[src/rtl/change_dispense_ctrl.sv]
// Change dispenser: plans a dime-first payout against live inventory, ejects one coin per clock.
// Latency: CHECK one cycle after accept, coin pulses from the second cycle, done/fail one cycle after the last coin.
// Backpressure: req_ready only in IDLE; restock_ack only in IDLE with no competing request (caller holds restock).
module change_dispense_ctrl #(
    parameter int CNT_W       = 8,
    parameter int AMT_W       = 6,
    parameter int NICKEL_INIT = 0,
    parameter int DIME_INIT   = 0
) (
    input  logic             clock,
    input  logic             reset,
    input  logic             req_valid,
    input  logic [AMT_W-1:0] req_amount,
    output logic             req_ready,
    input  logic             restock_valid,
    input  logic             restock_dime,
    input  logic [CNT_W-1:0] restock_qty,
    output logic             restock_ack,
    output logic             nickel_out,
    output logic             dime_out,
    output logic             done,
    output logic             fail,
    output logic [CNT_W-1:0] nickel_count,
    output logic [CNT_W-1:0] dime_count
);

    // Common width wide enough to compare inventory counts against plan values.
    localparam int CW = ((CNT_W > AMT_W) ? CNT_W : AMT_W) + 1;

    typedef enum logic [2:0] {
        IDLE       = 3'd0,
        CHECK      = 3'd1,
        PAY_DIME   = 3'd2,
        PAY_NICKEL = 3'd3,
        DONE_ST    = 3'd4,
        FAIL_ST    = 3'd5
    } state_t;

    state_t state;
    state_t state_nxt;

    logic [AMT_W-1:0] amt_r;
    logic [AMT_W-1:0] d_plan_r;
    logic [AMT_W:0]   n_plan_r;

    logic [AMT_W-1:0] d_plan_c;
    logic [AMT_W:0]   n_plan_c;
    logic [CW-1:0]    dime_w;
    logic [CW-1:0]    half_w;
    logic [CW-1:0]    nick_w;
    logic [CW-1:0]    nplan_w;
    logic             plan_short;

    logic             nickel_out_d;
    logic             dime_out_d;
    logic             done_d;
    logic             fail_d;

    logic [CNT_W:0]   nickel_sum;
    logic [CNT_W:0]   dime_sum;
    logic [CNT_W-1:0] nickel_sat;
    logic [CNT_W-1:0] dime_sat;

    // Payout plan: take as many dimes as possible, remainder in nickels, then see if nickels cover it.
    always_comb begin
        dime_w     = CW'(dime_count);
        half_w     = CW'(amt_r >> 1);
        d_plan_c   = (dime_w < half_w) ? AMT_W'(dime_count) : (amt_r >> 1);
        n_plan_c   = {1'b0, amt_r} - {d_plan_c, 1'b0};
        nick_w     = CW'(nickel_count);
        nplan_w    = CW'(n_plan_c);
        plan_short = (nplan_w > nick_w);
    end

    // Saturating restock sums; a carry out means the counter would wrap, so clamp to all ones.
    always_comb begin
        nickel_sum = {1'b0, nickel_count} + {1'b0, restock_qty};
        dime_sum   = {1'b0, dime_count} + {1'b0, restock_qty};
        nickel_sat = nickel_sum[CNT_W] ? {CNT_W{1'b1}} : nickel_sum[CNT_W-1:0];
        dime_sat   = dime_sum[CNT_W] ? {CNT_W{1'b1}} : dime_sum[CNT_W-1:0];
    end

    // State register.
    always_ff @(posedge clock or posedge reset) begin
        if (reset) begin
            state <= IDLE;
        end else begin
            state <= state_nxt;
        end
    end

    // Next-state logic; plan counters reaching one means this is the last coin of that kind.
    always_comb begin
        state_nxt = state;
        case (state)
            IDLE: begin
                if (req_valid) begin
                    state_nxt = CHECK;
                end
            end
            CHECK: begin
                if (amt_r == '0) begin
                    state_nxt = DONE_ST;
                end else if (plan_short) begin
                    state_nxt = FAIL_ST;
                end else if (d_plan_c != '0) begin
                    state_nxt = PAY_DIME;
                end else begin
                    state_nxt = PAY_NICKEL;
                end
            end
            PAY_DIME: begin
                if (d_plan_r == AMT_W'(1)) begin
                    state_nxt = (n_plan_r != '0) ? PAY_NICKEL : DONE_ST;
                end
            end
            PAY_NICKEL: begin
                if (n_plan_r == (AMT_W+1)'(1)) begin
                    state_nxt = DONE_ST;
                end
            end
            DONE_ST: state_nxt = IDLE;
            FAIL_ST: state_nxt = IDLE;
            default: state_nxt = IDLE;
        endcase
    end

    // Output decode: handshakes from the current state, pulses pre-decoded from the next state.
    always_comb begin
        req_ready    = (state == IDLE);
        restock_ack  = restock_valid && (state == IDLE) && !req_valid;
        dime_out_d   = (state_nxt == PAY_DIME);
        nickel_out_d = (state_nxt == PAY_NICKEL);
        done_d       = (state_nxt == DONE_ST);
        fail_d       = (state_nxt == FAIL_ST);
    end

    // Registered pulses, high in exactly the cycles spent in the matching state.
    always_ff @(posedge clock or posedge reset) begin
        if (reset) begin
            nickel_out <= 1'b0;
            dime_out   <= 1'b0;
            done       <= 1'b0;
            fail       <= 1'b0;
        end else begin
            nickel_out <= nickel_out_d;
            dime_out   <= dime_out_d;
            done       <= done_d;
            fail       <= fail_d;
        end
    end

    // Request latch and plan counters, loaded in CHECK and counted down while paying.
    always_ff @(posedge clock or posedge reset) begin
        if (reset) begin
            amt_r    <= '0;
            d_plan_r <= '0;
            n_plan_r <= '0;
        end else begin
            case (state)
                IDLE: begin
                    if (req_valid) begin
                        amt_r <= req_amount;
                    end
                end
                CHECK: begin
                    d_plan_r <= d_plan_c;
                    n_plan_r <= n_plan_c;
                end
                PAY_DIME:   d_plan_r <= d_plan_r - AMT_W'(1);
                PAY_NICKEL: n_plan_r <= n_plan_r - (AMT_W+1)'(1);
                default: ;
            endcase
        end
    end

    // Inventory: restock only when acknowledged, decrement alongside each eject pulse.
    always_ff @(posedge clock or posedge reset) begin
        if (reset) begin
            nickel_count <= CNT_W'(NICKEL_INIT);
            dime_count   <= CNT_W'(DIME_INIT);
        end else if (restock_ack) begin
            if (restock_dime) begin
                dime_count <= dime_sat;
            end else begin
                nickel_count <= nickel_sat;
            end
        end else if (state == PAY_DIME) begin
            dime_count <= dime_count - CNT_W'(1);
        end else if (state == PAY_NICKEL) begin
            nickel_count <= nickel_count - CNT_W'(1);
        end
    end

endmodule
[config.mk]
export PLATFORM = asap7
export DESIGN_NAME = change_dispense_ctrl
export DESIGN_NICKNAME = d
export VERILOG_FILES = /design/src/rtl/change_dispense_ctrl.sv
export SDC_FILE = /design/constraint.sdc
export NUM_CORES = 1
export LEC_CHECK = 0
export BUFFER_PORTS_ARGS = -buffer_cell BUFx3_ASAP7_75t_R
export CAP_MARGIN = 10
export CORE_ASPECT_RATIO = 2
export CORE_MARGIN = 1
export CORE_UTILIZATION = 60
export CORNER = TC
export DETAILED_ROUTE_END_ITERATION = 12
export HOLD_SLACK_MARGIN = 8.0
export PLACE_DENSITY = 0.84
export SLEW_MARGIN = 20
export SYNTH_ARGS = -nofsm -noshare
export SYNTH_HDL_FRONTEND = slang
export SYNTH_SLANG_ARGS = --single-unit
[constraint.sdc]
# times in ps, capacitances in fF
create_clock -name clock -period 562 [get_ports clock]
set_input_delay 112.4 -clock clock [delete_from_list [all_inputs] [get_ports clock]]
set_output_delay 112.4 -clock clock [all_outputs]
set_load 3 [all_outputs]
==> impl_metrics.yaml, run 1 <==
clocking:
  clkSinkCount: 42
  clock_path_buffers: 2
  cts-resized-gates: 0
  cts_made_buffers: 5
  clkLatencyLatePin_ps: 58
  cts.clk_slew.worst_paths_ps: 26
  cts_setup_buffers: 0
  cts-root-buf: "BUFx4"
  cts_tree: "built"
  cts-htree-levels: 2
  holdBufCountCts: 0
timing:
  relSlewSlack: 0.437
  worstMarginPinSlew_ps: 180
  min_period_over_period: 0.910
  min_period_ps: 512
  hold_violations: 0
  grt_setup_unrepaired: "no"
  max_freq_mhz: 1950
  setup_viol: 0
  setup_tns_ps: 0
  setup_ws_ps: 50.4
  skew_ps: 3.69
  slew_viol_final: 0
yosys:
  syn_area_sq_um: 47.3
  yosysWarnings: 1
  syn_inst: 365
  ys.flop_type: "DFFASRHQNx1"
  synth_top_cell_area_share: 0.337
  async_flop_share: 1.00
  synth.area.top_cells: "DFFASRHQNx1, AO21x1, OA21x2"
  synthXorXnorAreaFrac: 0.0241
  synth_cell_type_count: 40
  ys_ff_latch: 42
  synth_comb_area_leader: "compound AO/OA/AOI/OAI gates"
  synth-compound-area-share: 0.307
  yosysMostFrequentCell: "INVx1"
  synth_top_area_cell: "DFFASRHQNx1"
  synthSimpleGateAreaFrac: 0.168
  yosysSeqAreaShare: 0.337
  synthAdderAreaFrac: 0.0688
  syn_area_per_cell_sq_um: 0.130
  yosys-top-cells-count: "INVx1, DFFASRHQNx1, AO21x1"
power_and_ir_drop:
  p_leak_nw: 39.4
  power_density_nw_per_um2: 12400
  peakVddDrop_v: 0.00277
  totalPowerFinal_uw: 683
critical_path:
  worstSetupStartpointType: "flip-flop"
  worstPathMaxFanout: 6
  cp_common_cell: "FAx1"
  crit_path_end_kind: "flip-flop"
  critPathKind: "flip-flop to flip-flop"
  crit_path_start: "nickel_count[0]"
  slowest_stage: "DFFASRHQNx1"
  cpPeakStageDelay_ps: 81
  path_buf_inv: 6
  worstPathArrival_ps: 551
  cp.required_ps: 601
  path_delay_family: "adder cells"
  r2r_setup_slack_ps: 50
  crit_chain: "INVx1 > NAND2x1 > FAx1 > INVx1 > FAx1 > INVx1 > FAx1 > FAx1 > INVx1 > FAx1 > FAx1 > INVx1 > FAx1 > INVx1 > AND2x2 > AO32x1 > AOI22x1"
  r2r-start: "nickel_count[0]"
route:
  drt_drc_violations_left: 0
  drt_iter0_markers: 73
  first_pass_iters: 4
  m2Wirelength_microns: 278
  dr_wl_m3_microns: 537
  wire_per_inst_microns: 1.78
  wl_m4_microns: 93
  vias: 3592
  via_per_inst: 6.75
  routed.top_layer: "M5"
  postRouteAntennaNets: 0
  finalWirelength_microns: 948
min_path:
  min_path_type: "flip-flop to flip-flop"
  min-delay-start: "dime_count[5]"
floorplanning:
  coreArea_sq_um: 77.1
  die_area_sq_um: 120
  die_w_microns: 8.28
  rows: 46
  start_util: 0.613
  num_io_pins: 41
  die_h_microns: 14.6
run_status:
  status: "finished, final reports clean"
placed_design:
  place_ws_ps: 12.1
  io_buffers: 40
  gp_congestion: 0.557
  place_hpwl_microns: 767
final_layout:
  seq_area_sq_um: 15.9
  syn_to_final_growth_pct: 16.6
  multi_input_area_sq_um: 26.8
  drive_gt1_frac: 0.295
  fill_cells: 393
  nNetsFinal: 472
  antenna_cells: 0
global_route:
  grt_usage: 0.101
  overflow: 0
  grt_pass1_vias: 3473
  grt_pass1_wl_microns: 1560
  grt_max_degree: 23
flow_run:
  drv_cap: 0
[layer usage]
metal  vias to the layer above  global-route usage
M3                         264               0.230
M5                           0              0.0408
M4                          37              0.0216
M1                        1338                   -
M6                           0                   0
M7                           -                   0
M2                        1953               0.193
[worst paths after layout]
path                                    to  depth (start not counted)
max                        nickel_count[4]                         17
min                          dime_count[5]                          1
max reg2reg                nickel_count[4]                         17
min reg2reg                  dime_count[5]                          1
max in group asynchronous      d_plan_r[5]                          3
min in group asynchronous  nickel_count[3]                          2
[state kept, by name, summed over array words and instances (netlist names)]
| register | cells |
|---|---|
| dime_out | 1 |
| done | 1 |
| nickel_count | 8 |
| amt_r | 6 |
| fail | 1 |
| d_plan_r | 6 |
| dime_count | 8 |
| state | 3 |
| nickel_out | 1 |
| n_plan_r | 7 |
[cell type report]
cell class                 count  share of cell area
tie                           42              0.0333
sequential                    42               0.289
inverter                      61              0.0503
clock inverter                 1             0.00159
clock buffer                   7              0.0161
timing repair buffer          47              0.0746
multi-input combinational    240               0.487
tap                           92              0.0487
[per-stage QoR]
| step | hold slack [ps] | instance area (sq um) | utilization | std cells |
|---|---|---|---|---|
| global route | 65.0 | 55.1 | 0.715 | 532 |
| detailed placement | 64.0 | 54.2 | 0.702 | 524 |
| CTS | 63.2 | 55.1 | 0.715 | 532 |
| finish | 64.2 | 55.1 | 0.715 | 532 |
| global placement | 63.5 | 54.2 | 0.702 | 524 |
| floorplan | 61.0 | 49.1 | - | 406 |
[power breakdown]
| group | internal (mW) | switching, mW | leakage, nW | total (mW) |
|---|---|---|---|---|
| clock | 0.0303 | 0.0296 | 1.24 | 0.0599 |
| sequential | 0.144 | 0.0689 | 7.52 | 0.213 |
| combinational | 0.196 | 0.215 | 30.6 | 0.410 |
| total | 0.370 | 0.313 | 39.4 | 0.683 |
[cell usage in the layout, fill, tap and decap left out, drive strengths merged, types with 6 or more instances in the layout]
master / count
INV: 62
BUF: 54
DFFASRHQN: 42
TIEHI: 42
AO21: 35
OA21: 29
AND3: 25
NAND2: 17
OAI21: 15
AND2: 14
FA: 14
OR3: 11
AND4: 11
AO32: 10
AOI22: 9
OA211: 8
AOI21: 7
NOR2: 6
XNOR2: 6
[cells by family (layout without fill, tap and decap cells)]
family / after synthesis / after routing
AO/OA/AOI/OAI: 128 / 128
flip-flops: 42 / 42
other: 1 / 42
buffers and inverters: 82 / 116
XOR/XNOR: 7 / 7
AND/OR/NAND/NOR: 88 / 88
adder cells (fa/ha/maj): 17 / 17
No activity file was read; power rests on OpenSTA's default activity.
==> run 2, diff against run 1 <==
==> constraint.sdc (replaced) <==
# times in ps, capacitances in fF
create_clock -name clock -period 562 [get_ports clock]
set_input_delay 28.1 -clock clock [delete_from_list [all_inputs] [get_ports clock]]
set_output_delay 28.1 -clock clock [all_outputs]
set_load 3 [all_outputs]
==> impl_metrics.yaml, run 2 (synthesized netlist as in run 1, its figures left out) <==
final_layout:
  top_regs: "dime_count x8, nickel_count x8, n_plan_r x7"
  finish.utilization: 0.725
  drive_gt1_frac: 0.317
  nNetsFinal: 486
  fin_cells: 546
  final_common_cell: "INVx1"
  final_cell_mix: "INVx1, BUFx3, DFFASRHQNx1, TIEHIx1, AO21x1"
  antenna_cells: 0
  syn_to_final_growth_pct: 18.3
critical_path:
  worstPathArrival_ps: 564
  crit_path_end_kind: "flip-flop"
  worstPathMaxFanout: 6
  slowest_stage: "DFFASRHQNx1"
  cp.required_ps: 602
  cpPeakStageDelay_ps: 82
  critPathKind: "flip-flop to flip-flop"
  cp_common_cell: "FAx1"
  path_buf_inv: 6
  r2r_setup_slack_ps: 38
  worstSetupStartpointType: "flip-flop"
  path_delay_family: "adder cells"
  crit_chain: "INVx1 > NAND2x1 > FAx1 > INVx1 > FAx1 > INVx1 > FAx1 > FAx1 > INVx1 > FAx1 > FAx1 > INVx1 > FAx1 > INVx1 > AND2x2 > AO32x1 > AOI22x1"
route:
  wire_per_inst_microns: 1.78
  drt_iter0_markers: 92
  first_pass_iters: 4
  drt_drc_violations_left: 0
  finalWirelength_microns: 974
  postRouteAntennaNets: 0
  vias: 3695
  via_per_inst: 6.77
floorplanning:
  coreArea_sq_um: 77.1
  die_area_sq_um: 120
  die_w_microns: 8.28
  start_util: 0.613
  rows: 46
  num_io_pins: 41
  die_h_microns: 14.6
clocking:
  clkLatencyLatePin_ps: 59
  clkSinkCount: 42
  cts-resized-gates: 0
  cts-root-buf: "BUFx4"
  cts-htree-levels: 2
  cts_made_buffers: 5
  cts_tree: "built"
  cts.clk_slew.worst_paths_ps: 27
  holdBufCountCts: 16
  clock_path_buffers: 2
  cts_setup_buffers: 0
flow_run:
  drv_cap: 0
global_route:
  grt_pass1_wl_microns: 1590
  grt_pass1_vias: 3415
  grt_max_degree: 43
  overflow: 0
  grt_usage: 0.104
power_and_ir_drop:
  p_leak_nw: 39.8
  p_int_uw: 362
  pwr-share-seq: 0.312
  clkPwrFrac: 0.075
  combPwrFrac: 0.613
  switchingPower_uw: 318
  peakVddDrop_v: 0.00278
  totalPowerFinal_uw: 680
  switching_share: 0.468
  power_density_nw_per_um2: 12200
placed_design:
  place_hpwl_microns: 752
  io_buffers: 40
  gp_congestion: 0.549
  placed_cells: 522
min_path:
  min_path_type: "primary input to flip-flop"
timing:
  grt_setup_unrepaired: "no"
  skew_ps: 4.86
  hold_violations: 0
  setup_tns_ps: 0
  relSlewSlack: 0.422
  worstMarginPinSlew_ps: 185
  slew_viol_final: 0
  min_period_ps: 524
  setup_viol: 0
  min_period_over_period: 0.932
  max_freq_mhz: 1910
run_status:
  status: "finished, final reports clean"
==> run 2: cell types whose count changed in the layout (fill, tap and decap cells not counted), sizes merged <==
cell,previous run,this run
BUF,54,66
INV,62,64
==> run 2: tightest hold or removal path, delay by kind of cell <==
family,cells,cell delay [ps]
buffers and inverters,1,17
AO/OA/AOI/OAI,2,41
AND/OR/NAND/NOR,1,7
==> run 2: power groups by stage <==
stage	clock network (mW)	logic [mW]	registers, mW
after floorplan	0	0.374	0.190
after global placement	0	0.400	0.213
after detailed placement	0	0.407	0.215
after CTS	0.0513	0.415	0.212
after global routing	0.0540	0.434	0.216
final	0.0509	0.417	0.212
==> run 2: stage by stage <==
step,hold slack [ps],worst slack [ps],instance area [sq um]
after floorplan,34.0,51.6,49.1
after global placement,50.3,54.0,54.0
after detailed placement,51.6,42.1,54.0
after CTS,16.2,38.2,55.9
after global routing,16.6,12.4,55.9
final,18.1,38.4,55.9
==> run 2: final timing paths <==
| kind | startpoint | endpoint | depth (start not counted) |
|---|---|---|---|
| max | nickel_count[0] | nickel_count[4] | 17 |
| min | restock_qty[0] | dime_count[0] | 4 |
| max reg2reg | nickel_count[0] | nickel_count[4] | 17 |
| min reg2reg | dime_count[5] | dime_count[5] | 1 |
| max in group asynchronous | reset | d_plan_r[4] | 4 |
| min in group asynchronous | reset | nickel_count[6] | 4 |
==> run 2: area by class of cell <==
class / count / area (sq um)
Clock buffer: 5 / 0.510
Multi-Input combinational cell: 240 / 26.8
Tie cell: 42 / 1.84
Timing Repair Buffer: 61 / 5.10
Clock inverter: 3 / 0.248
Inverter: 61 / 2.77
Tap cell: 92 / 2.68
Sequential cell: 42 / 15.9
Fill cell: 409 / 21.2
==> run 2: per-layer routing <==
metal,vias to the layer above,routed length [microns],global-route usage
M1,1364,-,-
M7,-,0,0
M4,30,93,0.0223
M2,2007,295,0.206
M6,0,0,0
M3,294,554,0.237
M5,0,30,0.0351
==> run 3, diff against run 2 <==
Settings changed: CORE_UTILIZATION 60 to 36, PLACE_DENSITY 0.84 to 0.56.
==> impl_metrics.yaml, run 3 (synthesized netlist as in run 1, its figures left out) <==
floorplanning:
  start_util: 0.369
  die_area_sq_um: 184
  die_w_microns: 10.1
  num_io_pins: 41
  rows: 59
  coreArea_sq_um: 128
  die_h_microns: 18.2
critical_path:
  cp.required_ps: 618
  r2r-start: "dime_count[0]"
  r2r_cells: 18
  slowest_stage: "DFFASRHQNx1"
  crit_path_end_kind: "flip-flop"
  worstPathMaxFanout: 6
  cpPeakStageDelay_ps: 75
  timing.rr.end: "dime_count[7]"
  r2r_setup_slack_ps: 53
  crit_chain: "INVx4 > NAND2x1 > FAx1 > INVx1 > FAx1 > INVx1 > FAx1 > FAx1 > INVx1 > FAx1 > FAx1 > INVx1 > FAx1 > OR3x1 > INVx1 > AO21x1 > AOI21x1 > AO21x1"
  critPathKind: "flip-flop to flip-flop"
  cp_common_cell: "FAx1"
  worstPathArrival_ps: 564
  worstSetupStartpointType: "flip-flop"
placed_design:
  place_ws_ps: 53.7
  io_buffers: 40
  gp_congestion: 0.563
  place_hpwl_microns: 906
route:
  drt_iter0_markers: 64
  vias: 3716
  drt_drc_violations_left: 0
  m2Wirelength_microns: 343
  finalWirelength_microns: 1140
  wl_m4_microns: 69
  via_per_inst: 6.53
  postRouteAntennaNets: 0
  first_pass_iters: 3
  wire_per_inst_microns: 2.01
  dr_wl_m3_microns: 701
final_layout:
  final_common_cell: "INVx1"
  seq_area_sq_um: 15.9
  multi_input_area_sq_um: 26.8
  antenna_cells: 0
  syn_to_final_growth_pct: 19.9
  top_regs: "dime_count x8, nickel_count x8, n_plan_r x7"
  fill_cells: 751
  nNetsFinal: 483
  drive_gt1_frac: 0.313
  final_cell_mix: "INVx1, BUFx3, DFFASRHQNx1, TIEHIx1, AO21x1"
timing:
  skew_ps: 4.09
  grt_setup_unrepaired: "no"
  setup_ws_ps: 53.3
  relSlewSlack: 0.417
  min_period_over_period: 0.905
  max_freq_mhz: 1970
  min_period_ps: 509
  setup_tns_ps: 0
  setup_viol: 0
  slew_viol_final: 0
  hold_violations: 0
  worstMarginPinSlew_ps: 186
min_path:
  min_path_type: "primary input to asynchronous set/reset pin"
power_and_ir_drop:
  power_density_nw_per_um2: 12200
  totalPowerFinal_uw: 693
  peakVddDrop_v: 0.00223
  p_leak_nw: 39.9
clocking:
  cts-root-buf: "BUFx4"
  cts-htree-levels: 2
  cts_made_buffers: 5
  cts.clk_slew.worst_paths_ps: 26
  cts-resized-gates: 0
  cts_tree: "built"
  clock_path_buffers: 2
  cts_setup_buffers: 0
  clkLatencyLatePin_ps: 58
  clkSinkCount: 42
  holdBufCountCts: 12
run_status:
  status: "finished, final reports clean"
global_route:
  grt_usage: 0.0785
  grt_max_degree: 43
  grt_pass1_wl_microns: 1790
  grt_pass1_vias: 3589
  overflow: 0
flow_run:
  drv_cap: 0
## run 3: cell types whose count changed in the layout (fill, tap and decap cells not counted)
cell | previous run | this run
INVx5 | 1 | 0
BUFx10 | 0 | 1
INVx3 | 3 | 1
BUFx8 | 0 | 1
BUFx2 | 16 | 13
BUFx3 | 45 | 46
## run 3: worst max path at each step
stage | startpoint | end | slack (ps) | depth (start not counted)
finish | dime_count[0] | dime_count[7] | 53 | 18
global route | nickel_count[0] | nickel_count[5] | 30 | 17
global placement | dime_count[0] | dime_count[7] | 60 | 18
CTS | dime_count[0] | dime_count[7] | 51 | 18
detailed placement | dime_count[0] | dime_count[7] | 54 | 18
floorplan | nickel_count[0] | nickel_count[4] | 52 | 17
## run 3: worst max-delay path: cells and delay by family (launching register included)
| kind | cells | cell delay, ps |
|---|---|---|
| and+or+nand+nor | 2 | 50 |
| buffers and inverters | 6 | 105 |
| DFF | 1 | 75 |
| AOI/OAI and AO/OA | 3 | 54 |
| adders and majority gates | 7 | 222 |
## run 3: routing by layer
metal / part of all wire / global-route usage / up-vias
M7: 0 / 0 / -
M6: 0 / 0 / 0
M5: 0.025 / 0.0208 / 0
M4: 0.060 / 0.0160 / 29
M3: 0.61 / 0.201 / 186
M2: 0.30 / 0.134 / 2142
M1: - / - / 1359
## run 3: final cells by class
cell class	count	area share
multi-input cells	240	0.473
flip-flops and latches	42	0.281
repair buffers	58	0.0865
well taps	118	0.0607
inverters	61	0.0489
tie cells	42	0.0324
clock buffers	8	0.0170
## run 3: stage by stage
step           hold slack (ps)  utilization  cell area [sq um]  instances
2_1_floorplan             34.0            -               49.1        406
3_3_place_gp              50.5        0.428               54.8        549
3_5_place_dp              51.3        0.428               54.8        549
4_1_cts                   9.31        0.442               56.7        569
5_1_grt                   9.57        0.442               56.7        569
6_report                  3.77        0.442               56.7        569
## run 3: power by group
part           leakage (nW)  internal [mW]  switching, mW
combinational          31.2          0.197          0.222
clock                  1.21         0.0312         0.0300
sequential             7.52          0.144         0.0680
